==> src/rtl/trace_pkg.sv <==
// Shared types for the retirement trace buffer: record kinds, run state and
// the packed trace record carried through the FIFO.
package trace_pkg;

    typedef enum logic [2:0] {
        KIND_REG   = 3'd0,
        KIND_LOAD  = 3'd1,
        KIND_STORE = 3'd2,
        KIND_OTHER = 3'd3,
        KIND_HALT  = 3'd4
    } kind_e;

    typedef enum logic [1:0] {
        ST_RUN     = 2'd0,
        ST_HALTED  = 2'd1,
        ST_TIMEOUT = 2'd2
    } state_e;

    typedef struct packed {
        kind_e       kind;
        logic [15:0] inum;
        logic [15:0] pc;
        logic [15:0] inst;
        logic [3:0]  dst_reg;
        logic [15:0] value;
        logic [15:0] addr;
    } trace_rec_t;

    localparam int REC_W = $bits(trace_rec_t);

    // Register writes outrank halt, which outranks a plain store.
    function automatic kind_e classify(input logic regwrite, input logic memread,
                                       input logic hlt, input logic memwrite);
        kind_e k;
        if (regwrite && memread) begin
            k = KIND_LOAD;
        end else if (regwrite) begin
            k = KIND_REG;
        end else if (hlt) begin
            k = KIND_HALT;
        end else if (memwrite) begin
            k = KIND_STORE;
        end else begin
            k = KIND_OTHER;
        end
        return k;
    endfunction

endpackage

==> src/rtl/trace_fifo.sv <==
// Register-array FIFO; the head is read straight from storage so consumers see
// a registered value, forced to zero while empty.
module trace_fifo #(
    parameter int DEPTH = 16,
    parameter int WIDTH = 87
) (
    input  logic             clk,
    input  logic             rst,
    input  logic             push,
    input  logic             pop,
    input  logic [WIDTH-1:0] push_data,
    output logic [WIDTH-1:0] head_data,
    output logic             full,
    output logic             empty
);
    localparam int AW = $clog2(DEPTH);
    localparam logic [AW:0] FULL_CNT = (AW+1)'(DEPTH);
    localparam logic [AW:0] ONE = (AW+1)'(1);

    logic [WIDTH-1:0] mem_r [DEPTH];
    logic [AW:0]      wr_ptr_r;
    logic [AW:0]      rd_ptr_r;
    logic [AW:0]      count_s;
    logic             do_pop_s;
    logic             do_push_s;

    assign count_s   = wr_ptr_r - rd_ptr_r;
    assign empty     = (count_s == '0);
    assign full      = (count_s == FULL_CNT);
    assign do_pop_s  = pop & ~empty;
    // A same-cycle pop frees the slot a full-FIFO push needs.
    assign do_push_s = push & (~full | do_pop_s);
    assign head_data = empty ? '0 : mem_r[rd_ptr_r[AW-1:0]];

    // Pointer update; reset empties the FIFO.
    always_ff @(posedge clk) begin
        if (rst) begin
            wr_ptr_r <= '0;
            rd_ptr_r <= '0;
        end else begin
            if (do_push_s) begin
                wr_ptr_r <= wr_ptr_r + ONE;
            end
            if (do_pop_s) begin
                rd_ptr_r <= rd_ptr_r + ONE;
            end
        end
    end

    // Storage needs no reset: stale entries are never visible past the pointers.
    always_ff @(posedge clk) begin
        if (do_push_s) begin
            mem_r[wr_ptr_r[AW-1:0]] <= push_data;
        end
    end

endmodule

==> src/rtl/retire_trace_buffer.sv <==
// Classifies each retired instruction into a numbered trace record, buffers it,
// and tracks halt / watchdog run state.
module retire_trace_buffer
    import trace_pkg::*;
#(
    parameter int DEPTH   = 16,
    parameter int TIMEOUT = 100000
) (
    input  logic        clk,
    input  logic        rst,
    input  logic        ret_valid,
    input  logic [15:0] ret_pc,
    input  logic [15:0] ret_inst,
    input  logic        ret_regwrite,
    input  logic [3:0]  ret_dst_reg,
    input  logic [15:0] ret_dst_data,
    input  logic        ret_memread,
    input  logic        ret_memwrite,
    input  logic [15:0] ret_mem_addr,
    input  logic [15:0] ret_mem_data,
    input  logic        ret_hlt,
    output logic        out_valid,
    input  logic        out_ready,
    output logic [2:0]  out_kind,
    output logic [15:0] out_inum,
    output logic [15:0] out_pc,
    output logic [15:0] out_inst,
    output logic [3:0]  out_reg,
    output logic [15:0] out_value,
    output logic [15:0] out_addr,
    output logic        overflow,
    output logic        timeout,
    output logic        done
);
    localparam logic [31:0] TIMEOUT_C = 32'(TIMEOUT);

    state_e             state_r;
    logic [31:0]        cyc_cnt_r;
    logic [15:0]        inum_r;
    logic               overflow_r;
    kind_e              kind_s;
    trace_rec_t         rec_s;
    trace_rec_t         head_s;
    logic [REC_W-1:0]   head_vec_s;
    logic               fifo_full_s;
    logic               fifo_empty_s;
    logic               pop_s;
    logic               trip_s;
    logic               capture_s;

    assign trip_s    = (cyc_cnt_r == TIMEOUT_C);
    assign pop_s     = ~fifo_empty_s & out_ready;
    // On the watchdog cycle only a halt is still captured.
    assign capture_s = (state_r == ST_RUN) & ret_valid & (~trip_s | (kind_s == KIND_HALT));

    // Record assembly from the retirement signals.
    always_comb begin
        kind_s       = classify(ret_regwrite, ret_memread, ret_hlt, ret_memwrite);
        rec_s        = '0;
        rec_s.kind   = kind_s;
        rec_s.inum   = inum_r;
        rec_s.pc     = ret_pc;
        rec_s.inst   = ret_inst;
        case (kind_s)
            KIND_REG: begin
                rec_s.dst_reg = ret_dst_reg;
                rec_s.value   = ret_dst_data;
            end
            KIND_LOAD: begin
                rec_s.dst_reg = ret_dst_reg;
                rec_s.value   = ret_dst_data;
                rec_s.addr    = ret_mem_addr;
            end
            KIND_STORE: begin
                rec_s.value = ret_mem_data;
                rec_s.addr  = ret_mem_addr;
            end
            default: begin
                rec_s.value = 16'h0000;
            end
        endcase
    end

    // Run-state FSM, cycle and instruction counters, sticky overflow.
    always_ff @(posedge clk) begin
        if (rst) begin
            state_r    <= ST_RUN;
            cyc_cnt_r  <= 32'd0;
            inum_r     <= 16'd0;
            overflow_r <= 1'b0;
        end else begin
            if (capture_s) begin
                inum_r <= inum_r + 16'd1;
            end
            if (capture_s & fifo_full_s & ~pop_s) begin
                overflow_r <= 1'b1;
            end
            case (state_r)
                ST_RUN: begin
                    cyc_cnt_r <= cyc_cnt_r + 32'd1;
                    if (capture_s && (kind_s == KIND_HALT)) begin
                        state_r <= ST_HALTED;
                    end else if (trip_s) begin
                        state_r <= ST_TIMEOUT;
                    end
                end
                default: begin
                    state_r <= state_r;
                end
            endcase
        end
    end

    trace_fifo #(
        .DEPTH (DEPTH),
        .WIDTH (REC_W)
    ) u_fifo (
        .clk       (clk),
        .rst       (rst),
        .push      (capture_s),
        .pop       (pop_s),
        .push_data (rec_s),
        .head_data (head_vec_s),
        .full      (fifo_full_s),
        .empty     (fifo_empty_s)
    );

    assign head_s    = trace_rec_t'(head_vec_s);
    assign out_valid = ~fifo_empty_s;
    assign out_kind  = head_s.kind;
    assign out_inum  = head_s.inum;
    assign out_pc    = head_s.pc;
    assign out_inst  = head_s.inst;
    assign out_reg   = head_s.dst_reg;
    assign out_value = head_s.value;
    assign out_addr  = head_s.addr;
    assign overflow  = overflow_r;
    assign timeout   = (state_r == ST_TIMEOUT);
    assign done      = (state_r != ST_RUN) & fifo_empty_s;

endmodule

==> config.mk <==
export PLATFORM = ihp-sg13g2
export DESIGN_NAME = retire_trace_buffer
export DESIGN_NICKNAME = d
export VERILOG_FILES = /design/src/rtl/trace_pkg.sv /design/src/rtl/trace_fifo.sv /design/src/rtl/retire_trace_buffer.sv
export SDC_FILE = /design/constraint.sdc
export NUM_CORES = 1
export LEC_CHECK = 0
export BUFFER_PORTS_ARGS = -buffer_cell sg13g2_buf_2
export CORE_MARGIN = 20
export CORE_UTILIZATION = 55
export CTS_BUF_LIST = sg13g2_buf_16
export DETAILED_ROUTE_END_ITERATION = 12
export GPL_TIMING_DRIVEN = 0
export PLACE_DENSITY = 0.77
export SLEW_MARGIN = 10
export SYNTH_ARGS = -nofsm -noshare
export SYNTH_HDL_FRONTEND = slang
export SYNTH_SLANG_ARGS = --single-unit
export TNS_END_PERCENT = 20
==> constraint.sdc <==
create_clock -name clk -period 4.2 [get_ports clk]
set_clock_uncertainty 0.15 [all_clocks]
set_input_delay 0.63 -clock clk [delete_from_list [all_inputs] [get_ports clk]]
set_output_delay 0.63 -clock clk [all_outputs]
set_load 0.02 [all_outputs]
==> ihp-sg13g2_excerpts/config.mk <==
# From ihp-sg13g2/config.mk (excerpt)
# A value set with ?= is a default, which the design's own settings replace.
export DONT_USE_CELLS += \
sg13g2_lgcp_1 \
sg13g2_sighold \
sg13g2_slgcp_1 \
sg13g2_dfrbp_2
export CORE_MARGIN ?= 17.5
export PLACE_DENSITY ?= 0.65
export MIN_ROUTING_LAYER    ?= Metal2
export MAX_ROUTING_LAYER    ?= Metal5
==> ihp-sg13g2_excerpts/tech.lef <==
# From ihp-sg13g2/lef/sg13g2_tech.lef (excerpt)
LAYER Metal1
  TYPE ROUTING ;
  DIRECTION HORIZONTAL ;
  PITCH 0.42 ;
  WIDTH 0.16 ;
END Metal1
LAYER Metal2
  TYPE ROUTING ;
  DIRECTION VERTICAL ;
  PITCH 0.48 ;
  WIDTH 0.20 ;
END Metal2
LAYER Metal3
  TYPE ROUTING ;
  DIRECTION HORIZONTAL ;
  PITCH 0.42 ;
  WIDTH 0.20 ;
END Metal3
LAYER Metal4
  TYPE ROUTING ;
  DIRECTION VERTICAL ;
  PITCH 0.48 ;
  WIDTH 0.20 ;
END Metal4
LAYER Metal5
  TYPE ROUTING ;
  DIRECTION HORIZONTAL ;
  PITCH 0.42 ;
  WIDTH 0.20 ;
END Metal5
# From ihp-sg13g2/lef/sg13g2_stdcell.lef (excerpt)
SITE CoreSite
  CLASS CORE ;
  SIZE 0.48 BY 3.78 ;
END CoreSite
==> ihp-sg13g2_excerpts/setRC.tcl <==
# From ihp-sg13g2/setRC.tcl (excerpt)
# kohm/um and pF/um, for estimates until the routed wires are extracted.
set_layer_rc -layer Metal2 -resistance 2.53519E-03 -capacitance 1.69121E-04
set_layer_rc -layer Metal3 -resistance 1.54329E-03 -capacitance 1.82832E-04
set_layer_rc -layer Metal4 -resistance 6.31424E-04 -capacitance 1.66454E-04
set_layer_rc -layer Metal5 -resistance 6.84051E-04 -capacitance 8.57431E-05
set_wire_rc -signal -resistance 2.07259E-03 -capacitance 1.73072E-04
set_wire_rc -clock -resistance 2.48603E-03 -capacitance 1.44812E-04
==> ihp-sg13g2_excerpts/cells.lib <==
/* An excerpt, not the whole library; the values are those that the flow read. Cells: for some kinds
   of gate, the type with the most total area after synthesis of the first run. It also covers part
   of the worst setup path after layout of the first run. Delay tables are given for some arcs of
   that path, cut to the rows and columns near its slews and loads. Where several tables fit an
   arc's edges, the slowest sets its delay; tables that set no delay on this path are left out.
   Everything else is left out. */
/* ihp-sg13g2/lib/sg13g2_stdcell_typ_1p20V_25C.lib */
library (sg13g2_stdcell_typ_1p20V_25C) {
  delay_model : table_lookup;
  capacitive_load_unit (1,pf);
  leakage_power_unit : "1pW";
  time_unit : "1ns";
  voltage_unit : "1V";
  nom_temperature : 25;
  nom_voltage : 1.2;
  operating_conditions (sg13g2_stdcell_typ_1p20V_25C) {
    process : 1;
    temperature : 25;
    voltage : 1.2;
  }
  lu_table_template (TIMING_DELAY_7x7ds1) {
    variable_1 : input_net_transition;
    variable_2 : total_output_net_capacitance;
  }
  cell (sg13g2_buf_1) {
    area : 7.2576;
    cell_leakage_power : 110.317;
    pin (X) {
      direction : "output";
      function : "A";
      max_capacitance : 0.3;
      timing () {
        related_pin : "A";
        timing_sense : positive_unate;
        timing_type : combinational;
        cell_rise (TIMING_DELAY_7x7ds1) {
          index_1 ("0.0186, 0.0966, 0.174, 0.3294, 0.6408");
          index_2 ("0.039, 0.0648, 0.108, 0.18, 0.3");
          values ( \
            "0.158891, 0.230819, 0.350969, 0.551218, 0.884669", \
            "0.192875, 0.26469, 0.385024, 0.585176, 0.91895", \
            "0.214343, 0.286279, 0.406452, 0.606907, 0.940268", \
            "0.246186, 0.317797, 0.437829, 0.63809, 0.971759", \
            "0.292117, 0.363637, 0.483223, 0.683356, 1.01661" \
          );
        }
      }
    }
    pin (A) {
      direction : "input";
      capacitance : 0.00226339;
    }
  }
  cell (sg13g2_buf_2) {
    area : 9.072;
    pin (X) {
      direction : "output";
      function : "A";
      max_capacitance : 0.6;
      timing () {
        related_pin : "A";
        timing_sense : positive_unate;
        timing_type : combinational;
        cell_rise (TIMING_DELAY_7x7ds1) {
          index_1 ("0.174, 0.3294");
          index_2 ("0.001, 0.0468, 0.078");
          values ( \
            "0.117733, 0.190429, 0.234213", \
            "0.152792, 0.229717, 0.272788" \
          );
        }
      }
    }
    pin (A) {
      direction : "input";
      capacitance : 0.00261926;
    }
  }
  cell (sg13g2_dfrbpq_1) {
    area : 48.9888;
    cell_leakage_power : 510.516;
    pin (Q) {
      direction : "output";
      function : "IQ";
      max_capacitance : 0.3;
      timing () {
        related_pin : "CLK";
        timing_sense : non_unate;
        timing_type : rising_edge;
        cell_rise (TIMING_DELAY_7x7ds1) {
          index_1 ("0.0186, 0.0966");
          index_2 ("0.001, 0.0234");
          values ( \
            "0.156312, 0.221556", \
            "0.193883, 0.259702" \
          );
        }
      }
    }
    pin (CLK) {
      direction : "input";
      capacitance : 0.00276968;
    }
    pin (D) {
      direction : "input";
      capacitance : 0.00141962;
    }
    pin (RESET_B) {
      direction : "input";
      capacitance : 0.00508666;
    }
    ff (IQ,IQN) {
      clear : "RESET_B'";
      clocked_on : "CLK";
      next_state : "D";
    }
  }
  cell (sg13g2_mux2_1) {
    area : 18.144;
    cell_leakage_power : 246.339;
    pin (X) {
      direction : "output";
      function : "(!S*A0)+(S*A1)";
      max_capacitance : 0.3;
    }
    pin (A0) {
      direction : "input";
      capacitance : 0.00278055;
    }
    pin (A1) {
      direction : "input";
      capacitance : 0.00288461;
    }
    pin (S) {
      direction : "input";
      capacitance : 0.00505031;
    }
  }
  cell (sg13g2_mux4_1) {
    area : 38.1024;
    pin (X) {
      direction : "output";
      function : "(A0*(!S0*!S1))+(A1*(S0*!S1))+(A2*(!S0*S1))+(A3*(S0*S1))";
      max_capacitance : 0.3;
      timing () {
        related_pin : "S0";
        timing_sense : positive_unate;
        timing_type : combinational;
        when : "(!A2 * A3 * S1)";
        cell_rise (TIMING_DELAY_7x7ds1) {
          index_1 ("0.174, 0.3294, 0.6408");
          index_2 ("0.001, 0.0234");
          values ( \
            "0.187564, 0.270084", \
            "0.230923, 0.317411", \
            "0.294302, 0.388551" \
          );
        }
      }
    }
    pin (A0) {
      direction : "input";
      capacitance : 0.0027824;
    }
    pin (A1) {
      direction : "input";
      capacitance : 0.00275974;
    }
    pin (A2) {
      direction : "input";
      capacitance : 0.00278105;
    }
    pin (A3) {
      direction : "input";
      capacitance : 0.00284281;
    }
    pin (S0) {
      direction : "input";
      capacitance : 0.00824878;
    }
    pin (S1) {
      direction : "input";
      capacitance : 0.00501805;
    }
  }
  cell (sg13g2_nor2b_1) {
    area : 9.072;
    cell_leakage_power : 130.258;
    pin (Y) {
      direction : "output";
      function : "!(A+!B_N)";
      max_capacitance : 0.3;
      timing () {
        related_pin : "B_N";
        timing_sense : positive_unate;
        timing_type : combinational;
        cell_rise (TIMING_DELAY_7x7ds1) {
          index_1 ("0.0186, 0.0966, 0.174");
          index_2 ("0.001, 0.0234, 0.039");
          values ( \
            "0.0718906, 0.203199, 0.292994", \
            "0.105429, 0.236985, 0.327056", \
            "0.126989, 0.258726, 0.348764" \
          );
        }
      }
    }
    pin (A) {
      direction : "input";
      capacitance : 0.00292348;
    }
    pin (B_N) {
      direction : "input";
      capacitance : 0.00226593;
    }
  }
  cell (sg13g2_xor2_1) {
    area : 14.5152;
    cell_leakage_power : 184.817;
    pin (X) {
      direction : "output";
      function : "(A^B)";
      max_capacitance : 0.3;
    }
    pin (A) {
      direction : "input";
      capacitance : 0.00574527;
    }
    pin (B) {
      direction : "input";
      capacitance : 0.00513561;
    }
  }
}
* Word level (Yosys, flattened, before mapping) *
Memories as Yosys holds them, arrays and structs flattened. A register that Yosys moved wholly into a read port is not among the register bits.
Cells that the tools add are included.

word-level totals
  register bits after elaboration = 61
  memory bits (writable) = 1392
  bits of input ports = 92
  logic and storage cells = 56
  memories = 1

operators by class
  add/subtract/negate cells = 5
  equality and inequality tests = 6
  mux-type cells = 14
  bitwise operators = 14
  reductions and logical operators = 10

memories
  name          depth  bits a word  read ports  clocked after Yosys merged registers in  write ports  RTL line          RTL
  u_fifo.mem_r  16     87           1           1                                        1            trace_fifo.sv:20  logic [WIDTH-1:0] mem_r [DEPTH];

operator list
  operator                                                                  number
  87-bit two-way mux                                                        1
  32-bit by 1-bit adder with 32-bit output (second input constant)          1
  32-bit by 17-bit equality test with 1-bit output (second input constant)  1
  16-bit one-hot mux with 2 select lines                                    1
  16-bit by 1-bit adder with 16-bit output (second input constant)          1
  16-bit two-way mux                                                        1
  4-bit two-way mux                                                         3
  5-bit by 1-bit adder with 5-bit output (second input constant)            2
  3-bit two-way mux                                                         3
  1-bit AND                                                                 8
  5-bit equality test (second input constant)                               1
  5-bit logical NOT                                                         1
  5-bit subtractor                                                          1
  2-bit two-way mux                                                         2
  1-bit NOT                                                                 4
  2-bit nonzero test                                                        2
  2-bit OR reduction                                                        2
  3-bit by 1-bit equality test with 1-bit output (second input constant)    1
  3-bit by 2-bit equality test with 1-bit output (second input constant)    1
  3-bit equality test (second input constant)                               1
  3-bit logical NOT                                                         1
  1-bit two-way mux                                                         3
  2-bit equality test (second input constant)                               1
  1-bit logical AND                                                         2
  3 further kinds                                                           4

* Depth between registers and ports, before layout *
Gate-level depths: netlist of the first run.

  word-level depth = 10
  gate-level depth with buffers = 14

* Cells and area by module *
A second synthesis of the first run with hierarchy kept.

second synthesis, totals
  cell total of the unflattened synthesis = 4250
  area total of the unflattened synthesis = 123759.6 sq um

by module, submodules not included
  module               times used  cells each  area an instance (sq um)
  trace_fifo           1           3891        118229.9
  retire_trace_buffer  1           359         5529.7

* Worst setup path before layout of the first run *
Ideal clock, no wire load.

  path kind = reg-to-output
  from = register u_fifo.wr_ptr_r[1]
  to = output port done
  arrival = 1.399 ns
  data required time = 3.420 ns
  slack = 2.021 ns
  stages on the path, launching flop included = 13
  path buffers = 5
  cells stage by stage = dfrbpq_1 > buf_8 > nor2b_2 > o21ai_1 > buf_2 > o21ai_1 > and3_2 > buf_8 > and3_1 > buf_2 > buf_2 > inv_1 > nor2_1

on the way
  cells in the longest elaborated chain, start to end = 3

RTL lines
  item                      RTL line                    RTL
  start: declaration        trace_fifo.sv:21            logic [AW:0] wr_ptr_r;
  start signal: assignment  trace_fifo.sv:42            wr_ptr_r <= wr_ptr_r + ONE;
  5-bit subtractor          trace_fifo.sv:27            assign count_s = wr_ptr_r - rd_ptr_r;
  5-bit logical NOT         trace_fifo.sv:28            assign empty = (count_s == '0);
  1-bit AND                 retire_trace_buffer.sv:139  assign done = (state_r != ST_RUN) & fifo_empty_s;
  end: declaration          retire_trace_buffer.sv:33   output logic done

Every way passes these cells.

* Use of the excerpt's cells after synthesis of the first run *
cells by type
  cell type                      number  area of all instances (sq um)
  dfrbpq_1                       1457    71376.7
  mux2_1                         1395    25310.9
  mux4_1                         435     16574.5
  buf_1                          284     2061.2
  nor2b_1                        114     1034.2
  buf_2                          59      535.2
  xor2_1                         27      391.9
  types not in the excerpt (31)  490     6488.3
  all cells                      4261    123772.9

* Slew, load and delay along the final worst setup path of the first run *
With extracted wires. A load is pins plus wire; the timer also models wire resistance, so a delay can differ from the table's value at that load.

launch
  path kind = reg-to-output
  launch clock arrival = 0.4317 ns

arc by arc
  cell type  arc       edges         input wire delay (ns)  input slew (ns)  fanout  load (pF)  cell delay (ns)  arrival at the output (ns)
  dfrbpq_1   CLK -> Q  rise -> rise  0.0000                 0.0248           1       0.0025     0.1636           0.5953
  buf_1      A -> X    rise -> rise  0.0000                 0.0224           6       0.1020     0.3339           0.9292
  buf_1      A -> X    rise -> rise  0.0011                 0.4170           3       0.0486     0.2845           1.2148
  buf_1      A -> X    rise -> rise  0.0009                 0.2039           8       0.1252     0.4579           1.6736
  buf_1      A -> X    rise -> rise  0.0041                 0.5104           3       0.0472     0.2942           1.9720
  buf_1      A -> X    rise -> rise  0.0012                 0.1987           8       0.1366     0.4876           2.4608
  mux4_1     S0 -> X   rise -> rise  0.0015                 0.5566           1       0.0031     0.2858           2.7481
  nor2b_1    B_N -> Y  rise -> rise  0.0000                 0.0484           1       0.0275     0.2392           2.9873
  buf_2      A -> X    rise -> rise  0.0011                 0.2532           1       0.0222     0.1700           3.1585

end of the path
  arrival = 3.1588 ns
  data required time = 3.4200 ns
  slack = 0.2612 ns

==> impl_metrics.env, run 1 <==
export IMPL_crit_arrival_ns=3.16
export IMPL_cap_violations=0
export IMPL_drc=0
export IMPL_dr_wl_metal4_um=4820
export IMPL_grt_pass1_wl_um=373000
export IMPL_timing_slew_headroom=0.682
export IMPL_dp_final_hpwl_um=199000
export IMPL_core_area_mm2=0.222
export IMPL_wl_per_cell_um=40.2
export IMPL_crit_required_ns=3.42
export IMPL_synth_ff_type="dfrbpq_1"
export IMPL_crit_fanout=8
export IMPL_end_kind="output port"
export IMPL_postRouteAntennaNets=0
export IMPL_first_pass_iters=6
export IMPL_initial_utilization=0.557
export IMPL_setup_viol=0
export IMPL_violations="fanout limit"
export IMPL_tns_ns=0
export IMPL_synth_top_area_share=0.577
export IMPL_synth_seq_cells=1457
export IMPL_cpMaxStageDelayCell="buf_1"
export IMPL_cts_root_buffer="buf_16"
export IMPL_grtUsageTotal=0.124
export IMPL_io_pins=183
export IMPL_crit_chain="buf_1 -> buf_1 -> buf_1 -> buf_1 -> buf_1 -> mux4_1 -> nor2b_1 -> buf_2"
export IMPL_max_freq_mhz=254
export IMPL_start_kind="register"
export IMPL_power_frac_comb=0.122
export IMPL_switchingPower_mw=6.94
export IMPL_grt_pass1_vias=43263
export IMPL_whs_ns=0.144
export IMPL_postCtsSetupRepairBufs=0
export IMPL_synth_area_leader_cell="dfrbpq_1"
export IMPL_layout_nets=6557
export IMPL_die_h_um=514
export IMPL_criticalPathCategory="reg -> out"
export IMPL_dieArea_mm2=0.265
export IMPL_vias=40008
export IMPL_worstMarginPinSlew_ns=0.797
export IMPL_clk_pin_slew_ns=0.02
export IMPL_cts_tree="built"
export IMPL_io_buffers=147
export IMPL_ys_warn_count=1
export IMPL_syn2layout_area_growth_pct=20.6
export IMPL_synthCells=4261
export IMPL_cellPowerDensity_mw_per_mm2=253
export IMPL_syn_area_mm2=0.124
export IMPL_routed_wl_um=260000
export IMPL_yosys_cell_types_count=38
export IMPL_fin_crit_ns=3.94
export IMPL_drt_metal2_wl_um=141000
export IMPL_cts_sinks=1457
export IMPL_n_fill_cell=9216
export IMPL_path_common_cell="buf_1"
export IMPL_n_antenna_cell=0
export IMPL_min_path_type="reg -> reg"
export IMPL_swShare=0.184
export IMPL_grt_overflow_total=0
export IMPL_grt_max_degree=17
export IMPL_final_cell_count_no_fill=6474
export IMPL_synth_area_per_cell_um2=29.0
export IMPL_rows=124
export IMPL_outcome="finished, violations left"
export IMPL_power_mw=37.8
export IMPL_layout_drive_gt1_share=0.0965
export IMPL_vdd_drop_max_mv=7.13
export IMPL_numCtsBuffers=232
export IMPL_pwr_share_clk=0.334
export IMPL_tap_cells=0
export IMPL_slew_viol_final=0
export IMPL_cpPeakStageDelay_ns=0.49
export IMPL_antenna_found_initial=3
export IMPL_ys_seq_area_frac=0.577
export IMPL_cts_htree_levels=5
export IMPL_placedCellCount=6230
export IMPL_power_leakage_nw=5700
export IMPL_via_per_inst=6.18
export IMPL_final_hold_viol_count=0
export IMPL_seq_power_share=0.544
export IMPL_ctsResizeCount=0
export IMPL_grt_setup_unrepaired="false"
export IMPL_cts_buffer_depth=4
export IMPL_internal_power_mw=30.8
export IMPL_worstSkewPairLatency_ns=0.43
export IMPL_fin_crit_sh=0.938
export IMPL_cts_hold_buffers_added=0
export IMPL_gp_congestion=0.515
export IMPL_synthTopCellsByArea="dfrbpq_1, mux2_1, mux4_1, buf_1, buf_8"
export IMPL_drv_fanout=1
export IMPL_route_metal3_wl_um=114000
export IMPL_initialDrtViolationCount=1855
export IMPL_die_w_um=514
synth_stat cells, drive strengths merged (18+ instances only):
library cell and count:
buf 513, dfrbpq 1457, inv 25, mux2 1395
mux4 435, nand2 42, nand3 21, nand4 18
nor2 72, nor2b 115, nor3 18, o21ai 25
xnor2 20, xor2 27
registers in the layout, indices dropped and copies added, names as in the netlist, named ones only:
name and count:
u_fifo.mem_r 1392, cyc_cnt_r 32, inum_r 16, u_fifo.rd_ptr_r 5, u_fifo.wr_ptr_r 5, state_r 2
overflow 1
power groups by stage:
stage                     registers, mW  logic (mW)  clock network [mW]
after detailed placement           20.7        4.60                   0
after global routing               20.6        4.95                13.1
after floorplan                    20.6        2.99                   0
final                              20.6        4.62                12.6
after CTS                          20.6        4.64                12.6
after global placement             20.7        4.38                   0
worst paths after layout:
check	start	end	slack [ns]	cells past startpoint
worst max-delay path	register	out_pc[12]	0.26	8
worst min-delay path	state_r[1]	state_r[1]	0.14	2
worst max register to register	cyc_cnt_r[13]	u_fifo.mem_r[9][64]	0.79	15
worst min register to register	state_r[1]	state_r[1]	0.14	2
kinds of logic after synthesis:
logic type,after synthesis,synth area share
AO/OA/AOI/OAI,44,0.00339
XOR/XNOR,47,0.00551
buffers and inverters,538,0.0509
flip-flops,1457,0.577
multiplexers,1830,0.338
other,1,0.0000586
AND/OR/NAND/NOR,344,0.0251
per-layer routing:
metal,track usage,up-vias,part of all wire
Metal5,0,-,0.00023
Metal4,0.00315,7,0.019
Metal3,0.199,570,0.44
Metal2,0.305,19207,0.54
Metal1,-,20224,-
layout by cell type (no fill, tap or decap), types with 2 or more instances in the layout:
| master | n |
|---|---|
| a21o_1 | 2 |
| a21oi_1 | 14 |
| and2_1 | 9 |
| and3_1 | 5 |
| and4_1 | 4 |
| buf_1 | 651 |
| buf_16 | 258 |
| buf_2 | 206 |
| buf_4 | 87 |
| buf_8 | 67 |
| dfrbpq_1 | 1457 |
| inv_1 | 26 |
| mux2_1 | 1395 |
| mux4_1 | 435 |
| nand2_1 | 42 |
| nand2b_1 | 11 |
| nand3_1 | 21 |
| nand3b_1 | 2 |
| nand4_1 | 18 |
| nor2_1 | 70 |
| nor2_2 | 2 |
| nor2b_1 | 114 |
| nor3_1 | 17 |
| nor4_1 | 7 |
| o21ai_1 | 25 |
| or2_1 | 5 |
| or3_1 | 6 |
| or4_1 | 7 |
| tiehi | 1457 |
| xnor2_1 | 20 |
| xor2_1 | 27 |
metrics by stage:
| step | setup WS [ns] | area (um2) | utilization |
|---|---|---|---|
| after floorplan | 2.02 | 134000 | - |
| final | 0.261 | 149000 | 0.672 |
| after global routing | 0.00187 | 149000 | 0.672 |
| after CTS | 0.151 | 149000 | 0.672 |
| after detailed placement | 0.332 | 138000 | 0.623 |
| after global placement | 1.04 | 136000 | 0.611 |
cell type report:
cell class                      instances  area (um2)  share of cell area
Sequential cell                      1457       71400               0.478
Multi-Input combinational cell       2265       46100               0.309
Clock buffer                          242       11000              0.0735
Tie cell                             1457       10600              0.0708
Buffer                                513        6170              0.0413
Timing Repair Buffer                  514        4000              0.0268
Inverter                               25         136            0.000911
Clock inverter                          1        5.44           0.0000365
worst max-delay path, delay by kind of cell (launching register included):
kind          cells  cell delay [ns]
flops             1             0.16
simple gates      1             0.24
mux               1             0.29
buf+inv           6             2.02
Power figures use the tool's default switching activity.
==> run 2, diff against run 1 <==
--- a/config.mk
+++ b/config.mk
@@ -12,6 +12,7 @@
 export DETAILED_ROUTE_END_ITERATION = 12
 export GPL_TIMING_DRIVEN = 0
 export PLACE_DENSITY = 0.77
+export REMOVE_ABC_BUFFERS = 1
 export SLEW_MARGIN = 10
 export SYNTH_ARGS = -nofsm -noshare
 export SYNTH_HDL_FRONTEND = slang
==> impl_metrics.env, run 2 (synthesis results as in run 1) <==
export IMPL_grtUsageTotal=0.119
export IMPL_power_leakage_nw=5890
export IMPL_layout_drive_gt1_share=0.0691
export IMPL_min_path_type="reg -> reg"
export IMPL_postRouteAntennaNets=0
export IMPL_die_h_um=514
export IMPL_rr_startpoint="cyc_cnt_r[25]"
export IMPL_io_pins=183
export IMPL_timing_slew_headroom=0.723
export IMPL_drv_fanout=1
export IMPL_cts_sinks=1457
export IMPL_cts_root_buffer="buf_16"
export IMPL_max_freq_mhz=254
export IMPL_final_hold_viol_count=0
export IMPL_cp_num_buf_inv=11
export IMPL_postCtsSetupRepairBufs=0
export IMPL_first_pass_iters=5
export IMPL_core_area_mm2=0.222
export IMPL_final_cell_count_no_fill=6280
export IMPL_power_mw=37.4
export IMPL_crit_required_ns=4.35
export IMPL_rows=124
export IMPL_crit_arrival_ns=4.08
export IMPL_ff_latch_area_mm2=0.0714
export IMPL_placedCellCount=6037
export IMPL_die_w_um=514
export IMPL_cts_hold_buffers_added=0
export IMPL_worstSetupStartpoint="ret_regwrite"
export IMPL_clk_pin_slew_ns=0.02
export IMPL_postLayoutCoreUtil=0.655
export IMPL_routed_wl_um=248000
export IMPL_setup_viol=0
export IMPL_drc=0
export IMPL_dr_wl_metal4_um=4430
export IMPL_grt_max_degree=17
export IMPL_end_kind="register"
export IMPL_vdd_drop_max_mv=7.43
export IMPL_antenna_found_initial=1
export IMPL_cpMaxStageDelayCell="nor4_2"
export IMPL_vias=38917
export IMPL_multiInputGateArea_mm2=0.0461
export IMPL_crit_chain="buf_2 -> buf_1 -> buf_1 -> nor2b_1 -> buf_1 -> nor4_2 -> nor2_2 -> buf_1 -> buf_1 -> nand3_1 -> buf_1 -> buf_1 -> buf_1 -> buf_2 -> buf_1 -> mux2_1"
export IMPL_ctsResizeCount=0
export IMPL_criticalPathCategory="in -> reg"
export IMPL_final_cell_mix="dfrbpq_1, tiehi, mux2_1"
export IMPL_slew_viol_final=0
export IMPL_grt_pass1_vias=42416
export IMPL_grt_setup_unrepaired="false"
export IMPL_worstMarginPinSlew_ns=0.695
export IMPL_cellPowerDensity_mw_per_mm2=257
export IMPL_violations="fanout limit"
export IMPL_dieArea_mm2=0.265
export IMPL_critPathTopFamily="buffers and inverters"
export IMPL_tap_cells=0
export IMPL_n_fill_cell=9306
export IMPL_cts_tree="built"
export IMPL_grt_pass1_wl_um=359000
export IMPL_cap_violations=0
export IMPL_tns_ns=0
export IMPL_gp_congestion=0.479
export IMPL_via_per_inst=6.20
export IMPL_fin_crit_sh=0.937
export IMPL_stdcell_area_mm2=0.146
export IMPL_cpPeakStageDelay_ns=0.42
export IMPL_cts_buffer_depth=4
export IMPL_crit_fanout=8
export IMPL_syn2layout_area_growth_pct=17.6
export IMPL_fin_crit_ns=3.94
export IMPL_layout_nets=6363
export IMPL_initial_utilization=0.557
export IMPL_numCtsBuffers=232
export IMPL_path_common_cell="buf_1"
export IMPL_worstSkewPairLatency_ns=0.43
export IMPL_route_metal3_wl_um=115000
export IMPL_initialDrtViolationCount=2079
export IMPL_outcome="finished, violations left"
export IMPL_hp_start="state_r[1]"
export IMPL_cts_htree_levels=5
export IMPL_start_kind="input pin"
export IMPL_grt_overflow_total=0
export IMPL_dp_final_hpwl_um=179000
export IMPL_wl_per_cell_um=39.5
export IMPL_drt_metal2_wl_um=129000
export IMPL_io_buffers=182
export IMPL_largest_reg_flops=1392
export IMPL_placed_area_mm2=0.135
export IMPL_n_antenna_cell=0
[run 2: cell types whose count changed in the layout (fill, tap and decap cells not counted), sizes merged]
cell | previous run | this run
buf | 1269 | 1075
[run 2: stage by stage]
stage | setup slack (ns) | hold WS [ns]
after floorplan | -8.16 | 0.119
after global placement | -12.92 | 0.136
after detailed placement | -0.344 | 0.142
after CTS | 0.0403 | 0.132
after global routing | 0.0850 | 0.119
final | 0.264 | 0.147
[run 2: worst paths after layout]
kind	end	slack, ns	cells past startpoint
min reg2reg	state_r[1]	0.15	2
max	u_fifo.mem_r[1][35]	0.26	16
max reg2reg	u_fifo.mem_r[1][35]	0.58	13
min	state_r[1]	0.15	2
[run 2: report_power, final]
group | switching, mW | internal, mW
Clock | 4.21 | 8.38
Combinational | 2.04 | 2.14
Sequential | 0.362 | 20.2
[run 2: worst reg2reg max path, stage delays in order, from the launching register on]
cell and delay (ns):
dfrbpq_1 0.23, nor4_1 0.23, nand4_1 0.25, nor4_2 0.45, nor2_2 0.08, buf_1 0.11
buf_1 0.14, nand3_1 0.09, buf_1 0.21, buf_1 0.30, buf_1 0.36, buf_2 0.30
buf_1 0.35, mux2_1 0.24
[run 2: per-layer routing]
metal | part of all wire | vias to the layer above | global-route usage
Metal3 | 0.46 | 577 | 0.201
Metal4 | 0.018 | 3 | 0.00209
Metal5 | 0.00013 | - | 0
Metal2 | 0.52 | 18502 | 0.279
Metal1 | - | 19835 | -
[run 2: layout make-up]
class	instances	area share
Clock buffer	242	0.0754
Clock inverter	1	0.0000374
Inverter	25	0.000935
Multi-Input combinational cell	2265	0.317
Sequential cell	1457	0.490
Tie cell	1457	0.0727
Timing Repair Buffer	833	0.0438
==> run 3, diff against run 2 <==
--- a/config.mk
+++ b/config.mk
@@ -6,12 +6,14 @@
 export NUM_CORES = 1
 export LEC_CHECK = 0
 export BUFFER_PORTS_ARGS = -buffer_cell sg13g2_buf_2
+export CORE_ASPECT_RATIO = 0.75
 export CORE_MARGIN = 20
 export CORE_UTILIZATION = 55
 export CTS_BUF_LIST = sg13g2_buf_16
+export CTS_CLUSTER_SIZE = 6
 export DETAILED_ROUTE_END_ITERATION = 12
 export GPL_TIMING_DRIVEN = 0
-export PLACE_DENSITY = 0.77
+export PLACE_DENSITY = 0.8
 export REMOVE_ABC_BUFFERS = 1
 export SLEW_MARGIN = 10
 export SYNTH_ARGS = -nofsm -noshare
==> constraint.sdc (replaced) <==
create_clock -name clk -period 3.4 [get_ports clk]
set_clock_uncertainty 0.15 [all_clocks]
set_input_delay 0.51 -clock clk [delete_from_list [all_inputs] [get_ports clk]]
set_output_delay 0.51 -clock clk [all_outputs]
set_load 0.02 [all_outputs]
==> impl_metrics.env, run 3 (synthesis results as in run 1) <==
export IMPL_cellPowerDensity_mw_per_mm2=341
export IMPL_placedCellCount=6027
export IMPL_start_kind="input pin"
export IMPL_rr_startpoint="u_fifo.wr_ptr_r[2]"
export IMPL_grt_pass1_wl_um=368000
export IMPL_cts_tree="built"
export IMPL_initial_utilization=0.559
export IMPL_grt_pass1_vias=42887
export IMPL_syn2layout_area_growth_pct=21.3
export IMPL_slew_viol_final=0
export IMPL_largest_reg_flops=1392
export IMPL_worstMarginPinSlew_ns=0.644
export IMPL_io_pins=183
export IMPL_whs_ns=0.131
export IMPL_fin_crit_sh=0.983
export IMPL_crit_fanout=8
export IMPL_die_w_um=588
export IMPL_dp_final_hpwl_um=180000
export IMPL_initialDrtViolationCount=2300
export IMPL_tns_ns=0
export IMPL_cts_hold_buffers_added=0
export IMPL_fin_crit_ns=3.34
export IMPL_cts_buffer_depth=4
export IMPL_cap_violations=0
export IMPL_placed_area_mm2=0.134
export IMPL_cpPeakStageDelay_ns=0.30
export IMPL_stdcell_area_mm2=0.150
export IMPL_power_leakage_nw=5720
export IMPL_setup_viol=0
export IMPL_numCtsBuffers=324
export IMPL_crit_required_ns=3.55
export IMPL_postRouteAntennaNets=0
export IMPL_vdd_drop_max_mv=4.37
export IMPL_rows=107
export IMPL_clk_pin_slew_ns=0.02
export IMPL_cts_root_buffer="buf_16"
export IMPL_worstSkewPairLatency_ns=0.43
export IMPL_die_h_um=451
export IMPL_grtUsageTotal=0.122
export IMPL_routed_wl_um=256000
export IMPL_drc=0
export IMPL_grt_setup_unrepaired="true"
export IMPL_crit_cells=16
export IMPL_timing_slew_headroom=0.743
export IMPL_via_per_inst=6.30
export IMPL_max_freq_mhz=299
export IMPL_crit_chain="buf_2 -> buf_4 -> buf_2 -> buf_1 -> nor2b_1 -> buf_1 -> buf_1 -> nor4_2 -> buf_2 -> or2_1 -> buf_1 -> or4_1 -> buf_1 -> buf_2 -> buf_2 -> mux2_1"
export IMPL_critPathTopFamily="buffers and inverters"
export IMPL_final_hold_viol_count=0
export IMPL_gp_congestion=0.469
export IMPL_hp_start="ret_inst[2]"
export IMPL_wl_per_cell_um=40.3
export IMPL_worstSetupStartpoint="ret_regwrite"
export IMPL_vias=40145
export IMPL_layout_drive_gt1_share=0.105
export IMPL_first_pass_iters=5
export IMPL_layout_nets=6448
export IMPL_dieArea_mm2=0.265
export IMPL_drv_fanout=1
export IMPL_min_path_type="in -> reg"
export IMPL_cp_num_buf_inv=11
export IMPL_end_kind="register"
export IMPL_io_buffers=182
export IMPL_cts_htree_levels=6
export IMPL_final_cell_count_no_fill=6368
export IMPL_crit_arrival_ns=3.50
export IMPL_cts_sinks=1457
export IMPL_antenna_found_initial=2
export IMPL_criticalPathCategory="in -> reg"
export IMPL_cpMaxStageDelayCell="buf_2"
export IMPL_n_antenna_cell=0
export IMPL_whs_path_depth=2
export IMPL_outcome="finished, violations left"
export IMPL_core_area_mm2=0.221
export IMPL_grt_max_degree=17
export IMPL_n_fill_cell=8816
export IMPL_reg2reg_depth=13
export IMPL_power_mw=51.1
export IMPL_violations="fanout limit"
export IMPL_grt_overflow_total=0
export IMPL_tap_cells=0
export IMPL_final_cell_mix="dfrbpq_1, tiehi, mux2_1"
[run 3: changes by cell type in the layout (fill, tap and decap cells not counted)]
cell | previous run | this run
buf_1 | 648 | 507
buf_2 | 185 | 307
buf_16 | 242 | 337
buf_4 | 0 | 11
buf_8 | 0 | 1
nand2_1 | 42 | 41
nand2_2 | 0 | 1
nor2_1 | 70 | 69
nor2_2 | 2 | 3
nor2b_1 | 114 | 113
nor2b_2 | 1 | 2
[run 3: report_power, final]
| group | internal (mW) | total, mW | switching, mW |
|---|---|---|---|
| registers | 25.0 | 25.5 | 0.469 |
| clock network | 14.4 | 20.4 | 6.05 |
| logic | 2.66 | 5.22 | 2.56 |
[run 3: final timing paths]
check                         endpoint  slack (ns)
hold reg to reg               overflow        0.15
setup / recovery  u_fifo.mem_r[11][16]        0.06
hold / removal     u_fifo.mem_r[7][38]        0.13
setup reg to reg   u_fifo.mem_r[12][5]        0.39
[run 3: routing by layer]
metal,track usage,vias up,wire length (um)
Metal1,-,20037,-
Metal2,0.293,19190,134000
Metal3,0.200,899,115000
Metal4,0.00335,19,7020
Metal5,0.000127,-,178
[run 3: layout make-up]
class / instances / area [um2] / share of cell area
Sequential cell: 1457 / 71400 / 0.475
Multi-Input combinational cell: 2265 / 46100 / 0.307
Clock buffer: 337 / 15300 / 0.102
Tie cell: 1457 / 10600 / 0.0704
Timing Repair Buffer: 826 / 6650 / 0.0443
Inverter: 25 / 136 / 0.000906
Clock inverter: 1 / 5.44 / 0.0000363
[run 3: per-stage QoR]
step	util	setup slack, ns
global route	0.678	-0.115
CTS	0.678	0.000642
floorplan	-	-8.84
global placement	0.587	-13.15
finish	0.678	0.0565
detailed placement	0.608	-1.53
[run 3: worst register-to-register path: cells and delay by family, from the launching register on]
kind | cells | stage delay [ns]
buffers and inverters | 6 | 1.39
and+or+nand+nor | 4 | 0.84
AOI/OAI and AO/OA | 2 | 0.18
muxes | 1 | 0.18
DFF | 1 | 0.17
[run 3: what timing repair did]
item                                    4_1_cts  5_1_grt
setup buffers                                 5        0
gates cloned                                  0        0
gates resized for setup                      74       73
pin swaps                                     3        1
endpoints found under the setup margin     1403      741
